`src/rtl/mem_arbiter.sv`:
```
// -----------------------------------------------------------------------------
// mem_arbiter
//
// Shares the single unified RAM port between the instruction-fetch stage and
// the MEM-stage data access (lw/sw). A registered three-state grant FSM
// (IDLE / IGRANT / DGRANT) decides who owns the RAM. Data requests normally
// win. A 4-bit starvation counter forces an instruction grant after
// DSTARVE_MAX consecutive data grants that complete while a fetch is pending.
//
// Optional feature macro: MEM_ARB_STATS_EN
//   Defined   : adds icount/dcount, which count completed fetches and data
//               accesses (wrap at 2^32, cleared by RST).
//   Undefined : no statistics ports or counters.
//
// Ports
//   CLK       in   1   system clock, rising edge
//   RST       in   1   synchronous active-high reset
//   iREN      in   1   instruction read request
//   iaddr     in  32   instruction word address
//   iload     out 32   instruction read data (valid only while iwait is low)
//   iwait     out  1   instruction stall, low for exactly the completing cycle
//   dREN      in   1   data read request
//   dWEN      in   1   data write request (wins over dREN)
//   daddr     in  32   data address
//   dstore    in  32   data write value
//   dload     out 32   data read value (valid only while dwait is low)
//   dwait     out  1   data stall, low for exactly the completing cycle
//   ramREN    out  1   RAM read strobe
//   ramWEN    out  1   RAM write strobe
//   ramaddr   out 32   RAM address
//   ramstore  out 32   RAM write data
//   ramload   in  32   RAM read data
//   ramstate  in   2   RAM status: FREE=0, BUSY=1, ACCESS=2, ERROR=3
//   icount    out 32   completed fetches      (MEM_ARB_STATS_EN only)
//   dcount    out 32   completed data accesses (MEM_ARB_STATS_EN only)
// -----------------------------------------------------------------------------
module mem_arbiter #(
  parameter int unsigned DSTARVE_MAX = 4  // legal range 1..15
) (
  input  logic        CLK,
  input  logic        RST,
  input  logic        iREN,
  input  logic [31:0] iaddr,
  output logic [31:0] iload,
  output logic        iwait,
  input  logic        dREN,
  input  logic        dWEN,
  input  logic [31:0] daddr,
  input  logic [31:0] dstore,
  output logic [31:0] dload,
  output logic        dwait,
  output logic        ramREN,
  output logic        ramWEN,
  output logic [31:0] ramaddr,
  output logic [31:0] ramstore,
  input  logic [31:0] ramload,
  input  logic [1:0]  ramstate
`ifdef MEM_ARB_STATS_EN
  ,
  output logic [31:0] icount,
  output logic [31:0] dcount
`endif
);

  typedef enum logic [1:0] {
    RAM_FREE   = 2'd0,
    RAM_BUSY   = 2'd1,
    RAM_ACCESS = 2'd2,
    RAM_ERROR  = 2'd3
  } ram_state_e;

  typedef enum logic [1:0] {
    IDLE   = 2'd0,
    IGRANT = 2'd1,
    DGRANT = 2'd2
  } arb_state_e;

  localparam logic [3:0] SCNT_MAX = 4'(DSTARVE_MAX);

  arb_state_e r_state;
  arb_state_e w_next_state;
  logic [3:0] r_scnt;

  logic w_dreq;
  logic w_ram_access;
  logic w_icomplete;
  logic w_dcomplete;

  assign w_dreq       = dREN | dWEN;
  assign w_ram_access = (ramstate == RAM_ACCESS);

  // A completion needs the granted side to still be requesting; a withdrawn
  // request (flush) never signals done even if the RAM reports ACCESS.
  assign w_icomplete = (r_state == IGRANT) && iREN   && w_ram_access;
  assign w_dcomplete = (r_state == DGRANT) && w_dreq && w_ram_access;

  // ---------------------------------------------------------------------------
  // State register and starvation counter
  // ---------------------------------------------------------------------------
  // NOTE: sequential state uses non-blocking (<=) so every flop samples the
  // pre-edge values of its inputs, independent of statement order.
  always_ff @(posedge CLK) begin
    if (RST) begin
      r_state <= IDLE;
      r_scnt  <= '0;
    end else begin
      r_state <= w_next_state;
      unique case (r_state)
        DGRANT: if (w_dcomplete && iREN && (r_scnt < SCNT_MAX)) r_scnt <= r_scnt + 4'd1;
        IGRANT: if (w_icomplete) r_scnt <= '0;
        default: if (!iREN) r_scnt <= '0;
      endcase
    end
  end

  // ---------------------------------------------------------------------------
  // Next-state logic
  // ---------------------------------------------------------------------------
  // NOTE: the default assignment at the top of each always_comb guarantees
  // every path assigns the output, so no latch is inferred.
  always_comb begin
    w_next_state = r_state;
    unique case (r_state)
      IDLE: begin
        if (w_dreq && (!iREN || (r_scnt < SCNT_MAX))) w_next_state = DGRANT;
        else if (iREN)                                w_next_state = IGRANT;
      end
      IGRANT: if (!iREN || w_ram_access)   w_next_state = IDLE;
      DGRANT: if (!w_dreq || w_ram_access) w_next_state = IDLE;
      default: w_next_state = IDLE;
    endcase
  end

  // ---------------------------------------------------------------------------
  // Output logic. RAM strobes depend only on state and the granted side's
  // request, never on ramstate; only wait/load react to ramstate.
  // ---------------------------------------------------------------------------
  always_comb begin
    ramREN   = 1'b0;
    ramWEN   = 1'b0;
    ramaddr  = '0;
    ramstore = '0;
    unique case (r_state)
      IGRANT: begin
        ramREN  = iREN;
        ramaddr = iaddr;
      end
      DGRANT: begin
        ramaddr  = daddr;
        ramstore = dstore;
        ramWEN   = dWEN;
        ramREN   = dREN & ~dWEN;
      end
      default: ;
    endcase
  end

  assign iwait = ~w_icomplete;
  assign dwait = ~w_dcomplete;
  assign iload = w_icomplete ? ramload : '0;
  assign dload = w_dcomplete ? ramload : '0;

`ifdef MEM_ARB_STATS_EN
  logic [31:0] r_icount;
  logic [31:0] r_dcount;

  always_ff @(posedge CLK) begin
    if (RST) begin
      r_icount <= '0;
      r_dcount <= '0;
    end else begin
      if (w_icomplete) r_icount <= r_icount + 32'd1;
      if (w_dcomplete) r_dcount <= r_dcount + 32'd1;
    end
  end

  assign icount = r_icount;
  assign dcount = r_dcount;
`endif

endmodule

```
`config.mk`:
```
export PLATFORM = ihp-sg13g2
export DESIGN_NAME = mem_arbiter
export DESIGN_NICKNAME = d
export VERILOG_FILES = /design/src/rtl/mem_arbiter.sv
export SDC_FILE = /design/constraint.sdc
export NUM_CORES = 1
export LEC_CHECK = 0
export BUFFER_PORTS_ARGS = -buffer_cell sg13g2_buf_2
export CORE_ASPECT_RATIO = 1.25
export CORE_MARGIN = 20
export CORE_UTILIZATION = 30
export CTS_CLUSTER_SIZE = 5
export DETAILED_ROUTE_END_ITERATION = 8
export PLACE_DENSITY = 0.9
export SLEW_MARGIN = 10
export SYNTH_ARGS = -nofsm -noshare
export SYNTH_HDL_FRONTEND = slang
export SYNTH_SLANG_ARGS = --single-unit
```
`constraint.sdc`:
```
create_clock -name CLK -period 1.23 [get_ports CLK]
set_input_delay 0.123 -clock CLK [delete_from_list [all_inputs] [get_ports CLK]]
set_output_delay 0.123 -clock CLK [all_outputs]
set_load 0.05 [all_outputs]
```
`ihp-sg13g2_excerpts/config.mk`:
```
# From ihp-sg13g2/config.mk (excerpt)
# The design's config.mk overrides what is set with ?=.
export DONT_USE_CELLS += \
sg13g2_lgcp_1 \
sg13g2_sighold \
sg13g2_slgcp_1 \
sg13g2_dfrbp_2
export IO_PLACER_V ?= Metal2
export IO_PLACER_H ?= Metal3
export MIN_ROUTING_LAYER    ?= Metal2
export MAX_ROUTING_LAYER    ?= Metal5
```
`ihp-sg13g2_excerpts/tech.lef`:
```
# From ihp-sg13g2/lef/sg13g2_tech.lef (excerpt)
LAYER Metal2
  TYPE ROUTING ;
  DIRECTION VERTICAL ;
  PITCH 0.48 ;
  WIDTH 0.20 ;
END Metal2
LAYER Metal3
  TYPE ROUTING ;
  DIRECTION HORIZONTAL ;
  PITCH 0.42 ;
  WIDTH 0.20 ;
END Metal3
LAYER Metal4
  TYPE ROUTING ;
  DIRECTION VERTICAL ;
  PITCH 0.48 ;
  WIDTH 0.20 ;
END Metal4
LAYER Metal5
  TYPE ROUTING ;
  DIRECTION HORIZONTAL ;
  PITCH 0.42 ;
  WIDTH 0.20 ;
END Metal5
# From ihp-sg13g2/lef/sg13g2_stdcell.lef (excerpt)
SITE CoreSite
  CLASS CORE ;
  SIZE 0.48 BY 3.78 ;
END CoreSite
```
`ihp-sg13g2_excerpts/setRC.tcl`:
```
# From ihp-sg13g2/setRC.tcl (excerpt)
# Resistance in kohm and capacitance in pF, per um of wire. Final timing uses extracted values instead.
set_layer_rc -layer Metal2 -resistance 2.53519E-03 -capacitance 1.69121E-04
set_layer_rc -layer Metal3 -resistance 1.54329E-03 -capacitance 1.82832E-04
set_layer_rc -layer Metal4 -resistance 6.31424E-04 -capacitance 1.66454E-04
set_layer_rc -layer Metal5 -resistance 6.84051E-04 -capacitance 8.57431E-05
set_wire_rc -signal -resistance 2.07259E-03 -capacitance 1.73072E-04
set_wire_rc -clock -resistance 2.48603E-03 -capacitance 1.44812E-04
```
`ihp-sg13g2_excerpts/cells.lib`:
```
/* Excerpt of the cell library that the flow read, with its values unchanged. Cells: for some kinds
   of gate, the type with the most total area after synthesis (run 1). It also covers part of the
   worst setup path after synthesis (run 1). Some of that path's arcs have their delay table, with
   only the index points near the path's slews and loads. Other cells, attributes and tables are
   omitted. */
/* ihp-sg13g2/lib/sg13g2_stdcell_typ_1p20V_25C.lib */
library (sg13g2_stdcell_typ_1p20V_25C) {
  delay_model : table_lookup;
  capacitive_load_unit (1,pf);
  leakage_power_unit : "1pW";
  time_unit : "1ns";
  voltage_unit : "1V";
  nom_temperature : 25;
  nom_voltage : 1.2;
  operating_conditions (sg13g2_stdcell_typ_1p20V_25C) {
    process : 1;
    temperature : 25;
    voltage : 1.2;
  }
  lu_table_template (TIMING_DELAY_7x7ds1) {
    variable_1 : input_net_transition;
    variable_2 : total_output_net_capacitance;
  }
  cell (sg13g2_a22oi_1) {
    area : 10.8486;
    cell_leakage_power : 138.865;
    pin (Y) {
      direction : "output";
      function : "!((A1*A2)+(B1*B2))";
    }
    pin (A1) {
      direction : "input";
      capacitance : 0.00310361;
      rise_capacitance : 0.00308057;
      fall_capacitance : 0.00312665;
    }
    pin (A2) {
      direction : "input";
      capacitance : 0.00309569;
      rise_capacitance : 0.00314706;
      fall_capacitance : 0.00304433;
    }
    pin (B1) {
      direction : "input";
      capacitance : 0.00303787;
      rise_capacitance : 0.00317505;
      fall_capacitance : 0.0029007;
    }
    pin (B2) {
      direction : "input";
      capacitance : 0.00301539;
      rise_capacitance : 0.00307879;
      fall_capacitance : 0.002952;
    }
  }
  cell (sg13g2_and2_1) {
    area : 9.072;
    cell_leakage_power : 137.61;
    pin (X) {
      direction : "output";
      function : "(A*B)";
    }
    pin (A) {
      direction : "input";
      capacitance : 0.00254256;
      rise_capacitance : 0.00254437;
      fall_capacitance : 0.00254074;
    }
    pin (B) {
      direction : "input";
      capacitance : 0.00253612;
      rise_capacitance : 0.0025895;
      fall_capacitance : 0.00248274;
    }
  }
  cell (sg13g2_and3_1) {
    area : 12.7008;
    pin (X) {
      direction : "output";
      function : "(A*B*C)";
      timing () {
        related_pin : "A";
        timing_sense : positive_unate;
        timing_type : combinational;
        cell_rise (TIMING_DELAY_7x7ds1) {
          index_1 ("0.0186, 0.0966, 0.174");
          index_2 ("0.001, 0.0234");
          values ( \
            "0.0899004, 0.165508", \
            "0.1217, 0.197818", \
            "0.144849, 0.222502" \
          );
        }
      }
    }
    pin (A) {
      direction : "input";
      capacitance : 0.00253572;
      rise_capacitance : 0.0025286;
      fall_capacitance : 0.00254283;
    }
    pin (B) {
      direction : "input";
      capacitance : 0.00251441;
      rise_capacitance : 0.00255653;
      fall_capacitance : 0.00247229;
    }
    pin (C) {
      direction : "input";
      capacitance : 0.00252248;
      rise_capacitance : 0.00257661;
      fall_capacitance : 0.00246835;
    }
  }
  cell (sg13g2_buf_1) {
    area : 7.2576;
    pin (X) {
      direction : "output";
      function : "A";
      timing () {
        related_pin : "A";
        timing_sense : positive_unate;
        timing_type : combinational;
        cell_rise (TIMING_DELAY_7x7ds1) {
          index_1 ("0.0186, 0.0966, 0.174");
          index_2 ("0.0234, 0.039");
          values ( \
            "0.115315, 0.158891", \
            "0.149228, 0.192875", \
            "0.170779, 0.214343" \
          );
        }
      }
    }
    pin (A) {
      direction : "input";
      capacitance : 0.00226339;
      rise_capacitance : 0.00229273;
      fall_capacitance : 0.00223405;
    }
  }
  cell (sg13g2_buf_2) {
    area : 9.072;
    pin (X) {
      direction : "output";
      function : "A";
      timing () {
        related_pin : "A";
        timing_sense : positive_unate;
        timing_type : combinational;
        cell_rise (TIMING_DELAY_7x7ds1) {
          index_1 ("0.0186, 0.0966");
          index_2 ("0.001, 0.0468");
          values ( \
            "0.0560683, 0.126202", \
            "0.0935084, 0.164723" \
          );
        }
      }
    }
    pin (A) {
      direction : "input";
      capacitance : 0.00261926;
      rise_capacitance : 0.002663;
      fall_capacitance : 0.00257552;
    }
  }
  cell (sg13g2_dfrbpq_1) {
    area : 48.9888;
    cell_leakage_power : 510.516;
    pin (Q) {
      direction : "output";
      function : "IQ";
      timing () {
        related_pin : "CLK";
        timing_sense : non_unate;
        timing_type : rising_edge;
        cell_rise (TIMING_DELAY_7x7ds1) {
          index_1 ("0.0186, 0.0966");
          index_2 ("0.001, 0.0234, 0.039, 0.0648");
          values ( \
            "0.156312, 0.221556, 0.264872, 0.336742", \
            "0.193883, 0.259702, 0.303134, 0.374646" \
          );
        }
      }
    }
    pin (CLK) {
      direction : "input";
      capacitance : 0.00276968;
      rise_capacitance : 0.00296935;
      fall_capacitance : 0.00253673;
    }
    pin (D) {
      direction : "input";
      capacitance : 0.00141962;
      rise_capacitance : 0.00140953;
      fall_capacitance : 0.00142972;
    }
    pin (RESET_B) {
      direction : "input";
      capacitance : 0.00508666;
      rise_capacitance : 0.00509659;
      fall_capacitance : 0.00507838;
    }
    ff (IQ,IQN) {
      clear : "RESET_B'";
      clocked_on : "CLK";
      next_state : "D";
    }
  }
  cell (sg13g2_inv_1) {
    area : 5.4432;
    cell_leakage_power : 63.0032;
    pin (Y) {
      direction : "output";
      function : "!(A)";
    }
    pin (A) {
      direction : "input";
      capacitance : 0.00286745;
      rise_capacitance : 0.0029192;
      fall_capacitance : 0.00281571;
    }
  }
  cell (sg13g2_nor2b_1) {
    area : 9.072;
    pin (Y) {
      direction : "output";
      function : "!(A+!B_N)";
      timing () {
        related_pin : "B_N";
        timing_sense : positive_unate;
        timing_type : combinational;
        cell_rise (TIMING_DELAY_7x7ds1) {
          index_1 ("0.0186, 0.0966, 0.174");
          index_2 ("0.001, 0.0234, 0.039");
          values ( \
            "0.0718906, 0.203199, 0.292994", \
            "0.105429, 0.236985, 0.327056", \
            "0.126989, 0.258726, 0.348764" \
          );
        }
      }
    }
    pin (A) {
      direction : "input";
      capacitance : 0.00292348;
      rise_capacitance : 0.00299738;
      fall_capacitance : 0.00284958;
    }
    pin (B_N) {
      direction : "input";
      capacitance : 0.00226593;
      rise_capacitance : 0.00229613;
      fall_capacitance : 0.00223574;
    }
  }
}
```
* Use of the excerpt's cells after synthesis (run 1)
Cells by type:
- and2_1 | number 98, total area 889.1 um^2
- a22oi_1 | number 33, total area 358.0 um^2
- dfrbpq_1 | number 6, total area 293.9 um^2
- inv_1 | number 37, total area 201.4 um^2
- buf_1 | number 17, total area 123.4 um^2
- nor2b_1 | number 5, total area 45.4 um^2
- and3_1 | number 2, total area 25.4 um^2
- buf_2 | number 2, total area 18.1 um^2
- other types (15) | number 34, total area 323.0 um^2
- all cells | number 234, total area 2277.6 um^2

* Worst setup path after synthesis (run 1), arc by arc
Ideal clock, no wire load.
Start of the path: path kind reg-to-output, launch clock arrival 0.0000 ns
Arcs:
- dfrbpq_1 | arc CLK to Q, edges rise to rise, slew at the input 0.0000 ns, load 0.0264 pF, arc delay 0.2207 ns, output arrival 0.2207 ns
- nor2b_1 | arc B_N to Y, edges rise to rise, slew at the input 0.1150 ns, load 0.0027 pF, arc delay 0.1203 ns, output arrival 0.3410 ns
- buf_2 | arc A to X, edges rise to rise, slew at the input 0.0520 ns, load 0.0215 pF, arc delay 0.1037 ns, output arrival 0.4447 ns
- and3_1 | arc A to X, edges rise to rise, slew at the input 0.0557 ns, load 0.0027 pF, arc delay 0.1107 ns, output arrival 0.5554 ns
- buf_2 | arc A to X, edges rise to rise, slew at the input 0.0316 ns, load 0.0208 pF, arc delay 0.0926 ns, output arrival 0.6480 ns
- buf_1 | arc A to X, edges rise to rise, slew at the input 0.0537 ns, load 0.0262 pF, arc delay 0.1385 ns, output arrival 0.7865 ns
- and2_1 | arc B to X, edges rise to rise, slew at the input 0.1152 ns, load 0.0500 pF, arc delay 0.2510 ns, output arrival 1.0375 ns
End of the path: arrival time 1.0375 ns, data required time 1.1070 ns, path slack 0.0695 ns

==> out/summary.txt, run 1 <==
1st-pass router iterations - 4
hold bufs inserted after CTS - 0
total CTS buffers - 3
max-fanout violation count - 0
worst hold path class - in -> reg
CTS tree - built
relative slew slack - 0.943
Clock Skew - 0.217 ps
DIE WIDTH - 118 um
HPWL after detailed placement - 12500 um
Lkg Pwr - 180 nW
pwr dens - 219 nW/um^2
Tapcells - 0
initial antenna violation count - 0
floorplan row count - 25
crit end category - output pin
fin nets - 665
port buffer count - 266
Req. time, crit path - 1110 ps
VDD IR max - 0.00286 V
count of pins over their slew limit - 0
yosys warns - 1
post-synthesis register bit count - 6
clk slew on worst S/H paths - 30 ps
crit path kind - reg -> out
top cells by area, synth - and2_1, a22oi_1, dfrbpq_1, inv_1, buf_1
vias in the first global route - 2333
CP most frequent cell - buf_2
io pins - 267
sequential area share after synthesis - 0.129
antenna cells - 0
CP max stage delay - 180 ps
max_cap viols - 0
area delta synth->final - 132%
Tcrit/Tclk final - 0.968
WP data arrival - 1070 ps
WP buf/inv - 4
Cells after Synth - 234
most instantiated library cell after synthesis - and2_1
Final Setup Violations - 0
Metal2 WL - 7340 um
Metal4 WL - 359 um
Tmin final - 1190 ps
crit-path max FO - 7
Slowest-stage cell, CP - dfrbpq_1
final RePlAce weighted congestion - 0.671
H-tree Lvls - 1
average wire per standard cell - 26.9 um
share of cells above drive strength 1 - 0.566
DIE AREA - 16200 um^2
actual slew at the worst max-slew pin - 144 ps
Final Power - 1.16 mW
most frequent cells after synthesis - and2_1, inv_1, a22oi_1, buf_1, dfrbpq_1
total track usage - 0.105
Worst-Skew Late Latency - 160 ps
Netlist cell types - 23
Remaining DRCs - 0
Vias/cell - 4.78
Syn Area/Cell - 9.74 um^2
proportion of netlist area held by the largest area contributor - 0.390
first-pass GRT wire length - 18400 um
largest net degree at the start of global routing - 9
crit-path leading delay family - buffers and inverters
Final Routed Wirelength - 14200 um
Core Region - 7350 um^2
Synth area leader - and2_1
FMAX - 0.840 GHz
via count - 2522
Initial Utilization - 0.310
Syn Std Cell Area - 2280 um^2
grt ovf - 0
CTS root buf - buf_4
Max Buffers Root-to-Sink - 2
RSZ-0062 raised after global routing - yes
top sig layer - Metal4
Core Util, Final - 0.718
final antenna-violating net count - 0
Setup crit start kind - register
ordered list of cells on the worst path - nor2b_2 > buf_2 > buf_2 > buf_2 > and2_1 > buf_2
Die Y-Extent - 137 um
status - finished, final reports clean
DR iter-0 viols - 135
final hold viol count - 0
clk sink count - 6
wire length on Metal3 - 6490 um
main flop type after synthesis - dfrbpq_1
-- worst paths after layout --
| path | end | depth (start not counted) | start | slack, ps |
|---|---|---|---|---|
| max reg2reg | r_scnt[2] | 8 | r_state[0] | 180 |
| min | r_scnt[1] | 2 | RST | 130 |
| max | ramstore[12] | 6 | r_state[1] | 40 |
| min reg2reg | r_scnt[3] | 2 | r_scnt[3] | 290 |
-- metal layers --
layer   track usage  up-vias
Metal2        0.260     1110
Metal4            0        0
Metal3        0.172       75
Metal1            -     1337
Metal5            0        -
-- cell usage in the layout, fill, tap and decap left out, types with 4 or more instances in the layout --
master    count
buf_2       248
and2_1       97
inv_1        37
buf_4        36
a22oi_1      33
buf_1        15
buf_8         9
dfrbpq_1      6
tiehi         6
a21oi_1       5
nor2_1        4
nand4_1       4
-- state kept, by name, indices dropped and copies added, names as in the netlist --
name and cells:
r_state 2, r_scnt 4
-- logic make-up after synthesis --
family                 synth area share
AO/OA/AOI/OAI                     0.191
flip-flops                        0.129
buffers and inverters             0.151
AND/OR/NAND/NOR                   0.518
multiplexers                    0.00797
other                           0.00319
-- where the power goes --
group / switching [mW] / internal (mW) / total, mW
sequential: 0.00179 / 0.269 / 0.271
clock: 0.0422 / 0.0886 / 0.131
combinational: 0.454 / 0.301 / 0.755
total: 0.498 / 0.658 / 1.16
-- cell type report --
type | instances | area, um^2
timing repair buffer | 305 | 3050
sequential | 6 | 294
inverter | 37 | 201
tie | 6 | 43.5
multi-input combinational | 171 | 1640
clock buffer | 3 | 43.5
fill | 391 | 2070
-- through the flow --
| step | cells | instance area [um^2] | worst slack (ps) | hold slack [ps] | TNS [ps] |
|---|---|---|---|---|---|
| final | 528 | 5280 | 39.8 | 128 | 0 |
| after global routing | 528 | 5280 | -20.6 | 135 | -76.6 |
| after CTS | 523 | 4980 | 0.422 | 131 | 0 |
| after detailed placement | 520 | 4860 | 79.4 | 280 | 0 |
| after global placement | 520 | 4860 | 112 | 274 | 0 |
| after floorplan | 239 | 2320 | 69.5 | 176 | 0 |
-- worst register-to-register path, delay by kind of cell, from the launching register on --
kind,cells,stage delay [ps]
AOI/OAI and AO/OA,1,100
buffers and inverters,3,220
DFF,1,210
and+or+nand+nor,4,400
-- timing repair --
item	in CTS	in global routing
gates cloned	0	0
pin swaps	0	2
setup buffers	0	5
setup endpoints to repair	73	110
gates resized for setup	21	46
(Power assumes the default switching activity.)
==> run 2: changes to the inputs <==
--- a/config.mk
+++ b/config.mk
@@ -6,12 +6,15 @@
 export NUM_CORES = 1
 export LEC_CHECK = 0
 export BUFFER_PORTS_ARGS = -buffer_cell sg13g2_buf_2
+export CELL_PAD_IN_SITES_DETAIL_PLACEMENT = 1
+export CELL_PAD_IN_SITES_GLOBAL_PLACEMENT = 1
 export CORE_ASPECT_RATIO = 1.25
 export CORE_MARGIN = 20
-export CORE_UTILIZATION = 30
+export CORE_UTILIZATION = 16
+export CTS_BUF_LIST = sg13g2_buf_2 sg13g2_buf_4 sg13g2_buf_8
 export CTS_CLUSTER_SIZE = 5
 export DETAILED_ROUTE_END_ITERATION = 8
-export PLACE_DENSITY = 0.9
+export PLACE_DENSITY = 0.87
 export SLEW_MARGIN = 10
 export SYNTH_ARGS = -nofsm -noshare
 export SYNTH_HDL_FRONTEND = slang
==> run 2 against run 1 <==
  * Final cell count is 0.76% higher
  * Flip-flop and latch count stayed put
  * Highest routed layer unchanged
  * Register-to-register slack hardly changed
  * Combinational power is 8.1% higher
  * Clock power is 3% higher
==> out/summary.txt, run 2 (synthesized netlist as in run 1, its figures left out) <==
status - finished, final reports clean
max-fanout violation count - 0
clk slew on worst S/H paths - 30 ps
floorplan row count - 34
antenna cells - 0
DIE AREA - 25500 um^2
setup TNS - 0 ps
most frequent cells in the layout - buf_2, and2_1, buf_4
relative slew slack - 0.937
Top Registers - r_scnt (4), r_state (2)
Tapcells - 0
Tmin final - 1210 ps
clk sink count - 6
total CTS buffers - 3
count of pins over their slew limit - 0
Worst-Skew Late Latency - 160 ps
final antenna-violating net count - 0
total track usage - 0.0836
DIE WIDTH - 147 um
CTS root buf - buf_4
FMAX - 0.825 GHz
max_cap viols - 0
port buffer count - 266
Initial Utilization - 0.166
1st-pass router iterations - 4
vias in the first global route - 2697
Clock Skew - 2.41 ps
Core Region - 13700 um^2
Final Setup Violations - 0
crit path kind - reg -> out
final RePlAce weighted congestion - 0.646
Vias/cell - 4.90
area of the multi-input gates - 1650 um^2
worst hold path class - in -> reg
fill count - 1086
CTS tree - built
initial antenna violation count - 0
Max Buffers Root-to-Sink - 2
fin nets - 669
HPWL after detailed placement - 15000 um
DR iter-0 viols - 89
share of cells above drive strength 1 - 0.571
H-tree Lvls - 1
Remaining DRCs - 0
crit end category - output pin
VDD IR max - 0.00422 V
largest net degree at the start of global routing - 9
RSZ-0062 raised after global routing - yes
Tcrit/Tclk final - 0.986
Setup crit start kind - register
hold bufs inserted after CTS - 0
area delta synth->final - 149%
crit-path max FO - 8
FF+latch area - 298 um^2
Top reg by flops - r_scnt
actual slew at the worst max-slew pin - 157 ps
commonest non-fill, non-tap cell in the layout - buf_2
Final Routed Wirelength - 17600 um
WP data arrival - 1090 ps
average wire per standard cell - 33.1 um
final hold viol count - 0
WHS - 139 ps
first-pass GRT wire length - 23100 um
Lkg Pwr - 502 nW
grt ovf - 0
pwr dens - 215 nW/um^2
Req. time, crit path - 1110 ps
Core Util, Final - 0.415
Die Y-Extent - 173 um
Final Power - 1.22 mW
via count - 2605
Largest register FFs - 4
io pins - 267
[run 2: cell count changes in the layout (fill, tap and decap cells not counted), sizes merged]
cell,delta
buf,+4
[run 2: layer usage]
metal / track usage / up-vias / wire length [um]
Metal3: 0.138 / 36 / 8040
Metal2: 0.203 / 1230 / 9340
Metal1: - / 1339 / -
Metal5: 0 / - / 0
Metal4: 0.000893 / 0 / 199
[run 2: power by group]
group          switching, mW  internal [mW]
Clock                 0.0458         0.0888
Combinational          0.480          0.336
Sequential           0.00255          0.270
[run 2: cell type report]
type | instances | share of cell area
Tie cell | 6 | 0.00767
Clock buffer | 3 | 0.00767
Sequential cell | 6 | 0.0524
Inverter | 37 | 0.0355
Multi-Input combinational cell | 171 | 0.290
Timing Repair Buffer | 309 | 0.607
[run 2: timing repair]
action / in CTS / in global routing
pin swaps: 0 / 7
resized for setup: 39 / 74
setup endpoints to repair: 79 / 118
endpoints found under the hold margin: 0 / 0
setup buffers: 1 / 2
[run 2: final timing paths]
kind,from,to,slack [ps],cells after the start
worst min-delay path,RST,r_scnt[1],140,2
worst max register to register,r_state[0],r_scnt[2],180,7
worst min register to register,r_scnt[3],r_scnt[3],290,2
worst max-delay path,r_state[1],dload[20],20,6
[run 2: through the flow]
| step | setup slack [ps] | instances | cell area [um^2] |
|---|---|---|---|
| after floorplan | 69.5 | 239 | 2320 |
| after global placement | 140 | 526 | 4990 |
| after detailed placement | 57.7 | 526 | 4990 |
| after CTS | -1.33 | 530 | 5210 |
| after global routing | -36.7 | 532 | 5680 |
| final | 17.7 | 532 | 5680 |
[run 2: worst max-delay path, stage by stage (launching register included)]
cell and delay [ps]:
dfrbpq_2 190, nor2b_2 130, and3_2 170, buf_8 90, buf_2 110, and2_1 130
buf_8 100
==> run 3: changes to the inputs <==
--- a/config.mk
+++ b/config.mk
@@ -12,9 +12,10 @@
 export CORE_MARGIN = 20
 export CORE_UTILIZATION = 16
 export CTS_BUF_LIST = sg13g2_buf_2 sg13g2_buf_4 sg13g2_buf_8
-export CTS_CLUSTER_SIZE = 5
+export CTS_CLUSTER_SIZE = 6
 export DETAILED_ROUTE_END_ITERATION = 8
 export PLACE_DENSITY = 0.87
+export SETUP_SLACK_MARGIN = 0.5
 export SLEW_MARGIN = 10
 export SYNTH_ARGS = -nofsm -noshare
 export SYNTH_HDL_FRONTEND = slang
==> run 3 against run 2 <==
  * Clock power rose by 5%
  * Sequential share of layout area fell by 1.7 points
  * Count of clock-buffer cells in the layout did not move
  * Routed wire length rose by 22%
  * Critical path depth did not move
  * Die area did not move
  * Via count rose by 11%
  * Largest power group unchanged
  * Highest routed layer unchanged
==> out/summary.txt, run 3 (synthesized netlist as in run 1, its figures left out) <==
Core Region - 13700 um^2
Metal3 GRT Util - 0.144
H-tree Lvls - 1
share of cells above drive strength 1 - 0.838
Top reg by flops - r_scnt
Tcrit/Tclk final - 0.954
Clock Skew - 0.286 ps
Setup crit start kind - register
Final Cell Area - 8440 um^2
relative slew slack - 0.933
Worst-Skew Late Latency - 160 ps
HPWL after detailed placement - 14600 um
WP data arrival - 1050 ps
CP Launch Point - r_state[1]
fill count - 855
Area after DPL - 5270 um^2
Remaining DRCs - 0
count of pins over their slew limit - 0
grt ovf - 0
commonest non-fill, non-tap cell in the layout - buf_8
CTS tree - built
status - finished, final reports clean
R2R Setup Slk - 110 ps
Final Setup Violations - 0
DR iter-0 viols - 242
DIE AREA - 25500 um^2
Req. time, crit path - 1110 ps
crit-path max FO - 6
most crowded layer after global routing - Metal2
clk sink count - 6
1st-pass router iterations - 4
clk slew on worst S/H paths - 30 ps
first-pass GRT wire length - 27800 um
worst hold path class - in -> reg
Max Buffers Root-to-Sink - 2
Metal2 usage - 0.285
reg2reg start - r_state[1]
DIE WIDTH - 147 um
Top Registers - r_scnt (4), r_state (2)
Vias/cell - 5.25
floorplan row count - 34
final antenna-violating net count - 0
Final Routed Wirelength - 21400 um
largest net degree at the start of global routing - 9
Worst Setup EP - dload[13]
Tmin final - 1170 ps
pwr dens - 196 nW/um^2
Initial Utilization - 0.166
fin nets - 687
Lkg Pwr - 433 nW
FMAX - 0.853 GHz
Worst R2R End - r_scnt[2]
io pins - 267
WHS - 125 ps
vias in the first global route - 2905
CTS root buf - buf_4
Tapcells - 0
crit path kind - reg -> out
final hold viol count - 0
Metal4 GRT Util - 0.000714
setup TNS - 0 ps
final RePlAce weighted congestion - 0.651
max-fanout violation count - 0
area delta synth->final - 270%
Die Y-Extent - 173 um
antenna cells - 0
total track usage - 0.103
pre-CTS WS - 18.7 ps
total CTS buffers - 3
initial antenna violation count - 0
via count - 2886
actual slew at the worst max-slew pin - 168 ps
average wire per standard cell - 38.9 um
Reg2Reg Depth - 7
final setup margin - 57.0 ps
VDD IR max - 0.00263 V
max_cap viols - 0
Largest register FFs - 4
most frequent cells in the layout - buf_8, buf_2, and2_2
crit end category - output pin
RSZ-0062 raised after global routing - yes
hold bufs inserted after CTS - 0
port buffer count - 266
==> run 3: repair_timing <==
item / in CTS / in global routing
setup endpoints to repair: 135 / 138
resized for setup: 308 / 55
setup buffers: 14 / 11
pin swaps: 18 / 35
==> run 3: final cells by class <==
type                       count  area [um^2]  share of cell area
tie                            6         43.5             0.00516
sequential                     6          298              0.0353
timing repair buffer         327         5910               0.701
inverter                      37          287              0.0340
clock buffer                   3         43.5             0.00516
multi-input combinational    171         1850               0.219
==> run 3: metrics by stage <==
stage | power, mW | cells | utilization
floorplan | 0.722 | 239 | -
global route | 1.71 | 550 | 0.616
global placement | 1.02 | 521 | 0.384
detailed placement | 1.04 | 522 | 0.385
CTS | 1.47 | 539 | 0.554
finish | 1.65 | 550 | 0.616
==> run 3: worst min-delay path by stage <==
stage | cells past startpoint | start | end | slack [ps]
global route | 2 | RST | r_scnt[1] | 130
finish | 2 | RST | r_scnt[1] | 130
CTS | 2 | RST | r_scnt[1] | 130
detailed placement | 2 | r_scnt[3] | r_scnt[3] | 300
floorplan | 1 | RST | r_scnt[1] | 180
global placement | 2 | r_scnt[3] | r_scnt[3] | 280
==> run 3: worst max-delay path, stage by stage (launching register included) <==
cell and delay [ps]:
dfrbpq_2 190, nor2b_2 140, and3_2 190, buf_8 100, buf_8 70, and2_2 110
buf_8 90
==> run 3: report_power, final <==
group / switching [mW] / internal (mW)
sequential: 0.00218 / 0.270
clock: 0.0531 / 0.0889
combinational: 0.574 / 0.662
total: 0.629 / 1.02
==> run 3: layer usage <==
metal | wire length (um) | up-vias | share of wire
Metal1 | - | 1381 | -
Metal2 | 12100 | 1431 | 0.57
Metal3 | 8590 | 74 | 0.40
Metal4 | 708 | 0 | 0.033
Metal5 | 0 | - | 0
